File: config.mk
export PLATFORM = asap7
export DESIGN_NAME = jk_count_monitor
export DESIGN_NICKNAME = d
export VERILOG_FILES = /design/src/rtl/jk_mon_pkg.sv /design/src/rtl/sat_counter.sv /design/src/rtl/jk_count_monitor.sv
export SDC_FILE = /design/constraint.sdc
export NUM_CORES = 1
export LEC_CHECK = 0
export BUFFER_PORTS_ARGS = -buffer_cell BUFx2_ASAP7_75t_R
export CORE_MARGIN = 1
export CORE_UTILIZATION = 29
export CORNER = WC
export CTS_BUF_LIST = BUFx2_ASAP7_75t_R BUFx4_ASAP7_75t_R BUFx8_ASAP7_75t_R
export DETAILED_ROUTE_END_ITERATION = 6
export GPL_TIMING_DRIVEN = 0
export PLACE_DENSITY_LB_ADDON = 0.3
export SLEW_MARGIN = 15
export SYNTH_ARGS = -nofsm -noshare
export SYNTH_HDL_FRONTEND = slang
export SYNTH_SLANG_ARGS = --single-unit
File: constraint.sdc
# times in ps, capacitances in fF
create_clock -name clk -period 614 [get_ports clk]
set_clock_uncertainty 10 [all_clocks]
set_input_delay 30.7 -clock clk [delete_from_list [all_inputs] [get_ports clk]]
set_output_delay 30.7 -clock clk [all_outputs]
set_load 1 [all_outputs]
File: src/rtl/jk_mon_pkg.sv
// Shared types and defaults for the JK counter sequence monitor.
package jk_mon_pkg;

  // Monitor FSM state; the encoding is visible on the state output.
  typedef enum logic [1:0] {
    ST_IDLE   = 2'd0,
    ST_ACQ    = 2'd1,
    ST_LOCKED = 2'd2
  } jk_mon_state_e;

  localparam int unsigned DEF_WIDTH    = 3;
  localparam int unsigned DEF_LOCK_CNT = 2;
  localparam int unsigned DEF_ERR_W    = 8;
  localparam int unsigned DEF_WRAP_W   = 8;

  // Wide enough for LOCK_CNT up to 15.
  localparam int unsigned GOOD_W = 4;

endpackage

File: src/rtl/sat_counter.sv
// Up-counter that sticks at all-ones instead of wrapping.
module sat_counter #(
  parameter int unsigned W = 8
) (
  input  logic         clk,
  input  logic         reset,
  input  logic         inc,
  output logic [W-1:0] cnt
);

  logic [W-1:0] r_cnt;

  // Count increments, holding once the maximum is reached.
  always_ff @(posedge clk) begin
    if (reset) begin
      r_cnt <= '0;
    end else if (inc && (r_cnt != '1)) begin
      r_cnt <= r_cnt + 1'b1;
    end
  end

  assign cnt = r_cnt;

endmodule

File: src/rtl/jk_count_monitor.sv
// Passive monitor for a modulo-2^WIDTH up counter: acquires lock after
// LOCK_CNT consecutive correct steps, then flags bad steps and wrap-arounds.
// Build option JK_MON_STALL_OK_EN: a repeated value is neutral rather than
// a bad transition.
module jk_count_monitor
  import jk_mon_pkg::*;
#(
  parameter int unsigned WIDTH    = DEF_WIDTH,
  parameter int unsigned LOCK_CNT = DEF_LOCK_CNT,
  parameter int unsigned ERR_W    = DEF_ERR_W,
  parameter int unsigned WRAP_W   = DEF_WRAP_W
) (
  input  logic              clk,
  input  logic              reset,
  input  logic              en,
  input  logic [WIDTH-1:0]  q_in,
  output logic              locked,
  output logic              seq_err,
  output logic              wrap_pulse,
  output logic [ERR_W-1:0]  err_cnt,
  output logic [WRAP_W-1:0] wrap_cnt,
  output logic [1:0]        state
);

`ifdef JK_MON_STALL_OK_EN
  localparam bit StallNeutral = 1'b1;
`else
  localparam bit StallNeutral = 1'b0;
`endif

  localparam logic [GOOD_W-1:0] LockTarget = GOOD_W'(LOCK_CNT);

  jk_mon_state_e       r_state, w_state_d;
  logic [WIDTH-1:0]    r_q_prev, w_q_prev_d;
  logic [GOOD_W-1:0]   r_good_cnt, w_good_cnt_d;
  logic                r_locked;
  logic                r_seq_err;
  logic                r_wrap_pulse;
  logic [WRAP_W-1:0]   r_wrap_cnt;

  logic [WIDTH-1:0]    w_expected;
  logic                w_good;
  logic                w_neutral;
  logic                w_err_ev;
  logic                w_wrap_ev;

  assign w_expected = r_q_prev + 1'b1;
  assign w_good     = (q_in == w_expected);
  assign w_neutral  = StallNeutral && (q_in == r_q_prev);

  // Next-state, acquisition counter and event decode for one enabled sample.
  always_comb begin
    w_state_d    = r_state;
    w_q_prev_d   = r_q_prev;
    w_good_cnt_d = r_good_cnt;
    w_err_ev     = 1'b0;
    w_wrap_ev    = 1'b0;
    if (en) begin
      w_q_prev_d = q_in;
      unique case (r_state)
        ST_IDLE: begin
          // First sample only seeds q_prev.
          w_state_d    = ST_ACQ;
          w_good_cnt_d = '0;
        end
        ST_ACQ: begin
          if (w_neutral) begin
            w_state_d = r_state;
          end else if (w_good) begin
            if (r_good_cnt + 1'b1 == LockTarget) begin
              w_state_d    = ST_LOCKED;
              w_good_cnt_d = '0;
            end else begin
              w_good_cnt_d = r_good_cnt + 1'b1;
            end
          end else begin
            w_good_cnt_d = '0;
          end
        end
        ST_LOCKED: begin
          if (w_neutral) begin
            w_state_d = r_state;
          end else if (w_good) begin
            w_wrap_ev = (r_q_prev == '1) && (q_in == '0);
          end else begin
            w_err_ev     = 1'b1;
            w_state_d    = ST_ACQ;
            w_good_cnt_d = '0;
          end
        end
        default: begin
          w_state_d    = ST_IDLE;
          w_good_cnt_d = '0;
        end
      endcase
    end
  end

  // State, sample history, registered pulses and wrap count.
  always_ff @(posedge clk) begin
    if (reset) begin
      r_state      <= ST_IDLE;
      r_q_prev     <= '0;
      r_good_cnt   <= '0;
      r_locked     <= 1'b0;
      r_seq_err    <= 1'b0;
      r_wrap_pulse <= 1'b0;
      r_wrap_cnt   <= '0;
    end else begin
      r_state      <= w_state_d;
      r_q_prev     <= w_q_prev_d;
      r_good_cnt   <= w_good_cnt_d;
      r_locked     <= (w_state_d == ST_LOCKED);
      r_seq_err    <= w_err_ev;
      r_wrap_pulse <= w_wrap_ev;
      if (w_wrap_ev) begin
        r_wrap_cnt <= r_wrap_cnt + 1'b1;
      end
    end
  end

  sat_counter #(
    .W (ERR_W)
  ) u_err_cnt (
    .clk   (clk),
    .reset (reset),
    .inc   (w_err_ev),
    .cnt   (err_cnt)
  );

  assign locked     = r_locked;
  assign seq_err    = r_seq_err;
  assign wrap_pulse = r_wrap_pulse;
  assign wrap_cnt   = r_wrap_cnt;
  assign state      = r_state;

endmodule

==> results of run 1 <==
==> cell type report <==
class / count / area, um^2 / share of cell area [%]
buffer: 9 / 0.6853 / 2.663
tap: 62 / 1.808 / 7.025
clock buffer: 3 / 0.2187 / 0.8499
sequential: 28 / 8.165 / 31.73
multi-input combinational: 111 / 11.31 / 43.97
timing repair buffer: 31 / 2.260 / 8.782
inverter: 29 / 1.283 / 4.986
==> worst min-delay path, delay by kind of cell <==
family | cells | cell delay, ps
AO/OA/AOI/OAI | 2 | 44
buffers and inverters | 2 | 50
==> routing by layer <==
metal / vias to the layer above / track usage [%]
M5: 0 / 0.9815
M2: 804 / 9.448
M1: 668 / -
M7: - / 0
M6: 0 / 0
M4: 17 / 1.887
M3: 67 / 8.298
==> synth_stat cells (2+ instances only) <==
master     n  area (um^2)
NOR2x1    11       0.9623
NAND2x1   16        1.400
AND5x1     3       0.3499
OA211x2    3       0.3499
OR4x1      6       0.6124
OAI21x1    3       0.3499
DFFHQNx1  28        8.165
OA21x2     3       0.3062
AND2x2     7       0.6124
AND4x1     4       0.4082
INVx1     28        1.225
OR2x2      3       0.2624
XNOR2x1    2       0.3499
OR5x1      5       0.5832
AND3x1    15        1.312
AOI21x1    5       0.5832
AO21x1     9       0.7873
AOI211x1   2       0.3499
BUFx3      2       0.1750
AO221x1    2       0.2916
OR3x1      6       0.5249
BUFx2      7       0.5103
==> cells by family after synthesis <==
kind of cell           count (synthesis)
XOR/XNOR                               4
AND/OR/NAND/NOR                       77
buffers and inverters                 38
flip-flops                            28
AO/OA/AOI/OAI                         30
==> worst paths after layout <==
check / from / end / depth (start not counted)
setup / recovery: r_q_prev[0] / wrap_cnt[6] / 5
hold / removal: en / locked / 4
setup reg to reg: r_q_prev[0] / wrap_cnt[6] / 5
hold reg to reg: u_err_cnt.cnt[7] / u_err_cnt.cnt[7] / 1
==> power by group through the flow <==
| stage | Sequential, mW | Clock (mW) | Combinational (mW) |
|---|---|---|---|
| floorplan | 0.0453 | 0 | 0.00608 |
| global placement | 0.0454 | 0 | 0.00765 |
| detailed placement | 0.0454 | 0 | 0.00766 |
| CTS | 0.0436 | 0.0166 | 0.00822 |
| global route | 0.0437 | 0.0175 | 0.00858 |
| finish | 0.0436 | 0.0161 | 0.00813 |
==> flip-flops by register name, summed over array words and instances (netlist names) <==
register       count
wrap_cnt           8
seq_err            1
state              2
locked             1
wrap_pulse         1
r_good_cnt         4
u_err_cnt.cnt      8
r_q_prev           3
==> metrics by stage <==
stage	setup slack [ps]	total power, mW	utilization, %	hold WS (ps)	cell area, um^2
after floorplan	172.3	0.05137	-	35.72	21.45
after global placement	153.7	0.05301	35.12	73.66	25.08
after detailed placement	153.1	0.05303	35.12	74.60	25.08
after CTS	140.7	0.06846	36.04	4.074	25.73
after global routing	127.7	0.06977	36.04	2.479	25.73
final	139.8	0.06778	36.04	4.028	25.73
==> repair_timing <==
action,CTS,global route
endpoints found under the hold margin,6,0
setup buffers,0,0
hold buffers,6,0
setup endpoints to repair,0,0
==> flow_metrics.py, run 1 <==
metrics = {
    "run_status": {
        "outcome": "complete, no violations",
    },
    "synthesis": {
        "synth_area_um2": 21.45,
        "synth_compound_area_share_pct": 16.38,
        "postSynthCellCount": 177,
        "async_flop_share_pct": 0,
        "synth_xor_area_share_pct": 3.127,
        "ys_warn_count": 1,
        "synth.distinct_cells": 29,
        "synthSimpleGateAreaFrac_pct": 33.24,
        "synthAdderAreaFrac_pct": 0,
        "synth_flop_cell": "DFFHQNx1",
        "synth_comb_area_leader": "simple AND/OR/NAND/NOR gates",
        "ys_ff_latch": 28,
        "yosysSeqAreaShare_pct": 38.07,
        "synth_area_per_cell_um2": 0.1212,
        "syn_nets": 183,
    },
    "timing": {
        "rsz0062_at_grt": "false",
        "hold_violations": 0,
        "tightest_slew_ps": 107.8,
        "layout_min_cycle_time_ps": 474.2,
        "setup_viol": 0,
        "post-route-period-util_pct": 77.24,
        "tns_ps": 0,
        "slew_headroom_pct": 66.30,
        "slew_violations": 0,
        "max_freq_mhz": 2109,
    },
    "worst_setup_path": {
        "crit_type": "register to register",
        "critPathTopFamily": "simple AND/OR/NAND/NOR gates",
        "max_stage_delay_ps": 117,
        "cp_slowest_cell": "DFFHQNx1",
        "critPathBufInv": 0,
        "start_kind": "register",
        "critical_path.cell_chain": "OR4x1, OR5x1, OR5x1, NAND2x1, AND3x2",
        "required_ps": 661,
        "cpMostUsedCell": "OR5x1",
        "cp-end-kind": "register",
        "cp.arrival_ps": 521,
        "rrSetupSlack_ps": 140,
        "path_max_fanout": 7,
    },
    "place": {
        "gp_congestion": 0.4965,
        "dp_cells": 264,
        "hpwlAfterDp_um": 284.8,
        "io_buffers": 25,
    },
    "detailed_routing": {
        "ant_nets": 0,
        "drc_errors": 0,
        "dr.max_layer_used": "M5",
        "m2_length_um": 160,
        "dr.pass1.iters": 2,
        "route.m3.wl_um": 171,
        "routed-via-count": 1556,
        "drt_iter0_markers": 13,
        "wl_um": 371,
        "vias_per_cell": 5.700,
        "wl_m4_um": 26,
        "wl_per_cell_um": 1.359,
    },
    "power": {
        "power.density_nw_per_um2": 2634,
        "switchingPower_mw": 0.01720,
        "vdd_drop_max_mv": 0.8136,
        "seqPwrFrac_pct": 64.3,
        "p_leak_nw": 314.6,
        "power_frac_comb_pct": 12.0,
        "power.clock.fraction_pct": 23.7,
        "sw_frac_of_total_pct": 25.37,
        "intPower_mw": 0.05027,
    },
    "clock_tree": {
        "clock_sinks": 28,
        "cts_tree": "built",
        "htree_levels": 1,
        "cts_root_buf": "BUFx2",
        "clock_latency_ps": 77,
        "clock_path_buffers": 2,
        "numCtsBuffers": 3,
        "path_clk_slew_ps": 71,
        "cts_resized": 0,
    },
    "floorplan": {
        "rows": 31,
        "die_y_um": 10.60,
        "dieArea_um2": 112.3,
        "core-area_um2": 71.41,
        "io_pins": 27,
        "initial_utilization_pct": 30.03,
        "fp.dieW_um": 10.60,
    },
    "global_route": {
        "grt_max_degree": 15,
        "grt_pass1_wl_um": 628,
        "grt_overflow": 0,
        "grt_use_total_pct": 4.234,
        "first_global_vias": 1509,
    },
    "finish": {
        "syn2layout_area_growth_pct": 19.99,
        "final_common_cell": "BUFx2",
        "n_antenna_cell": 0,
        "fillerInstances": 384,
        "nets": 219,
        "fin_cells": 273,
        "mostFrequentLayoutCells": "BUFx2 (41), INVx1 (28), DFFHQNx1 (28), NAND2x1 (16), AND3x1 (15)",
        "drive_above_1_share_pct": 30.33,
    },
    "job": {
        "drv_cap": 0,
    },
    "min_path": {
        "hold_class": "primary input to register",
    },
}
No activity file was read; power rests on OpenSTA's default activity.
==> run 2, diff against run 1 <==
Clock period 614 ps to 495 ps, I/O delays scaled along.
==> flow_metrics.py, run 2 (synthesis results as in run 1) <==
metrics = {
    "finish": {
        "final_area_um2": 25.81,
        "n_antenna_cell": 0,
        "mostFrequentLayoutCells": "BUFx2 (42), INVx1 (28), DFFHQNx1 (28), NAND2x1 (16), AND3x1 (15)",
        "final_common_cell": "BUFx2",
        "final_core_util_pct": 36.14,
        "syn2layout_area_growth_pct": 20.33,
        "nets": 220,
        "drive_above_1_share_pct": 30.66,
    },
    "timing": {
        "hold_violations": 0,
        "layout_min_cycle_time_ps": 472.8,
        "tns_ps": 0,
        "post-route-period-util_pct": 95.51,
        "slew_violations": 0,
        "tightest_slew_ps": 107.0,
        "setup_viol": 0,
        "rsz0062_at_grt": "false",
        "slew_headroom_pct": 66.57,
        "max_freq_mhz": 2115,
    },
    "floorplan": {
        "initial_utilization_pct": 30.03,
        "core-area_um2": 71.41,
        "fp.dieW_um": 10.60,
        "die_y_um": 10.60,
        "rows": 31,
        "dieArea_um2": 112.3,
        "io_pins": 27,
    },
    "detailed_routing": {
        "routed-via-count": 1555,
        "wl_um": 372,
        "drt_iter0_markers": 16,
        "vias_per_cell": 5.675,
        "drc_errors": 0,
        "wl_per_cell_um": 1.358,
        "ant_nets": 0,
        "dr.pass1.iters": 4,
    },
    "power": {
        "total_power_mw": 0.08394,
        "vdd_drop_max_mv": 0.9982,
        "power.density_nw_per_um2": 3253,
        "p_leak_nw": 315.5,
    },
    "clock_tree": {
        "cts_resized": 0,
        "numCtsBuffers": 3,
        "cts_tree": "built",
        "clock_sinks": 28,
        "path_clk_slew_ps": 70,
        "cts_root_buf": "BUFx2",
        "postCtsHoldBufs": 7,
        "htree_levels": 1,
        "clock_latency_ps": 76,
        "clock_path_buffers": 2,
        "cts_setup_buffers": 0,
    },
    "run_status": {
        "outcome": "complete, no violations",
    },
    "worst_setup_path": {
        "path_max_fanout": 7,
        "crit_type": "register to register",
        "start_kind": "register",
        "required_ps": 541,
        "cp.arrival_ps": 519,
        "cp-end-kind": "register",
    },
    "place": {
        "placedInstanceArea_um2": 25.08,
        "io_buffers": 25,
        "hpwlAfterDp_um": 284.8,
        "gp_congestion": 0.4965,
    },
    "global_route": {
        "grt_pass1_wl_um": 629,
        "grt_max_degree": 15,
        "first_global_vias": 1514,
        "grt_use_total_pct": 4.240,
        "grt_overflow": 0,
    },
    "job": {
        "drv_cap": 0,
    },
    "min_path": {
        "hold_class": "primary input to register",
    },
}
==> run 2: cell count changes in the layout (fill, tap and decap cells not counted) <==
| cell | previous run | this run |
|---|---|---|
| BUFx2 | 41 | 42 |
==> run 2: metal layers <==
metal  part of all wire (%)  vias up  wire length [um]  track usage (%)
M1                        -      670                 -                -
M2                       43      814               161            9.480
M3                       47       55               174            8.298
M4                      6.7       16                25            1.887
M5                      2.7        0                10           0.9815
M6                        0        0                 0                0
M7                        0        -                 0                0
==> run 2: final cells by class <==
class | count | area, um^2
Clock buffer | 3 | 0.2187
Buffer | 9 | 0.6853
Sequential cell | 28 | 8.165
Tap cell | 62 | 1.808
Fill cell | 386 | 45.61
Inverter | 29 | 1.283
Timing Repair Buffer | 32 | 2.333
Multi-Input combinational cell | 111 | 11.31
==> run 2: worst paths after layout <==
check	start	endpoint	slack, ps	cells past startpoint
worst max-delay path	r_q_prev[0]	wrap_cnt[6]	22	5
worst min-delay path	q_in[1]	wrap_pulse	10	4
worst max register to register	r_q_prev[0]	wrap_cnt[6]	22	5
worst min register to register	u_err_cnt.cnt[7]	u_err_cnt.cnt[7]	74	1
==> run 2: critical path, stage by stage, from the launching register on <==
cell      delay, ps
DFFHQNx1        116
OR4x1            66
OR5x1           107
OR5x1            89
NAND2x1          21
AND3x2           42
==> run 2: report_power, final <==
| group | internal (mW) | total [mW] | leakage (nW) | switching, mW |
|---|---|---|---|---|
| registers | 0.0530 | 0.0540 | 71.6 | 0.000956 |
| logic | 0.00446 | 0.0102 | 241 | 0.00545 |
| clock network | 0.00494 | 0.0197 | 2.83 | 0.0148 |
==> run 2: stage by stage <==
step,std cells,setup slack [ps],hold WS [ps]
floorplan,177,53.28,29.77
global placement,264,34.69,67.71
detailed placement,264,34.13,68.65
CTS,274,21.71,9.128
global route,274,8.715,4.377
finish,274,22.25,10.39
==> run 3, diff against run 2 <==
Settings changed: PLACE_DENSITY_LB_ADDON 0.3 to unset.
==> flow_metrics.py, run 3 (synthesis results as in run 1) <==
metrics = {
    "run_status": {
        "outcome": "complete, no violations",
    },
    "finish": {
        "syn2layout_area_growth_pct": 20.67,
        "mostFrequentLayoutCells": "BUFx2 (42), INVx1 (28), DFFHQNx1 (28), NAND2x1 (16), AND3x1 (15)",
        "n_antenna_cell": 0,
        "multiInputGateArea_um2": 11.31,
        "final_core_util_pct": 36.24,
        "seqCellArea_um2": 8.165,
        "drive_above_1_share_pct": 30.99,
        "fin_cells": 275,
        "final_area_um2": 25.88,
        "nets": 220,
        "fillerInstances": 363,
        "final_common_cell": "BUFx2",
    },
    "power": {
        "p_leak_nw": 316.6,
        "power.density_nw_per_um2": 3330,
        "vdd_drop_max_mv": 0.9689,
    },
    "worst_setup_path": {
        "reg2reg_depth": 5,
        "crit_type": "register to register",
        "cp-end-kind": "register",
        "path_max_fanout": 7,
        "required_ps": 545,
        "start_kind": "register",
        "cp.arrival_ps": 522,
    },
    "detailed_routing": {
        "drc_errors": 0,
        "m2_length_um": 156,
        "drt_iter0_markers": 51,
        "wl_um": 371,
        "route.m3.wl_um": 179,
        "routed-via-count": 1568,
        "dr.max_layer_used": "M5",
        "ant_nets": 0,
        "dr.pass1.iters": 2,
        "wl_per_cell_um": 1.349,
        "wl_m4_um": 24,
        "vias_per_cell": 5.702,
    },
    "place": {
        "io_buffers": 25,
        "dp_cells": 264,
        "placedInstanceArea_um2": 25.08,
        "hpwlAfterDp_um": 282.7,
        "place_ws_ps": 34.52,
        "gp_congestion": 0.4879,
    },
    "global_route": {
        "first_global_vias": 1512,
        "grt_use_total_pct": 4.273,
        "grt_overflow": 0,
        "grt_pass1_wl_um": 632,
        "grt_max_degree": 17,
    },
    "clock_tree": {
        "clock_path_buffers": 2,
        "clock_latency_ps": 79,
        "cts_resized": 0,
        "numCtsBuffers": 3,
        "postCtsHoldBufs": 7,
        "cts_root_buf": "BUFx2",
        "cts_setup_buffers": 0,
        "cts_tree": "built",
        "htree_levels": 1,
        "path_clk_slew_ps": 77,
        "clock_sinks": 28,
    },
    "timing": {
        "post-route-period-util_pct": 95.35,
        "fin_ws_ps": 23.04,
        "rsz0062_at_grt": "false",
        "slew_violations": 0,
        "hold_violations": 0,
        "slew_headroom_pct": 65.67,
        "tns_ps": 0,
        "tightest_slew_ps": 109.9,
        "max_freq_mhz": 2119,
        "setup_viol": 0,
        "layout_min_cycle_time_ps": 472.0,
    },
    "floorplan": {
        "dieArea_um2": 112.3,
        "initial_utilization_pct": 30.03,
        "rows": 31,
        "die_y_um": 10.60,
        "core-area_um2": 71.41,
        "io_pins": 27,
        "fp.dieW_um": 10.60,
    },
    "min_path": {
        "hold_depth": 4,
        "hold_class": "primary input to register",
    },
    "job": {
        "drv_cap": 0,
    },
}
-- run 3: stage by stage --
stage / hold WS (ps) / total power [mW]
after detailed placement: 67.55 / 0.06565
after global routing: 2.849 / 0.08901
after floorplan: 29.77 / 0.06366
after global placement: 66.97 / 0.06565
after CTS: 4.983 / 0.08698
final: 5.091 / 0.08618
-- run 3: final cells by class --
type                    instances  share of cell area, %
clock buffers                   3                 0.8451
well taps                      62                  6.986
multi-input cells             111                  43.72
repair buffers                 32                  9.014
flip-flops and latches         28                  31.55
plain buffers                   9                  2.648
clock inverters                 1                 0.2817
inverters                      29                  4.958
-- run 3: worst max-delay path, stage by stage (launching register included) --
cell and delay [ps]:
DFFHQNx1 117, OR4x1 66, OR5x1 106, OR5x1 89, NAND2x1 21, AND3x2 43
-- run 3: routing by layer --
metal | track usage (%) | vias up
M3 | 8.242 | 49
M7 | 0 | -
M4 | 1.669 | 17
M1 | - | 672
M6 | 0 | 0
M2 | 9.516 | 830
M5 | 1.435 | 0
-- run 3: where the power goes --
part           internal, mW  switching, mW
Clock               0.00571         0.0162
Combinational       0.00446        0.00546
Sequential           0.0531       0.000967
Total                0.0632         0.0226
-- run 3: path summary, 6_finish.rpt --
kind / start / end / slack (ps)
max: r_q_prev[0] / wrap_cnt[6] / 23
min: q_in[1] / wrap_pulse / 5
max reg2reg: r_q_prev[0] / wrap_cnt[6] / 23
min reg2reg: u_err_cnt.cnt[7] / u_err_cnt.cnt[7] / 75
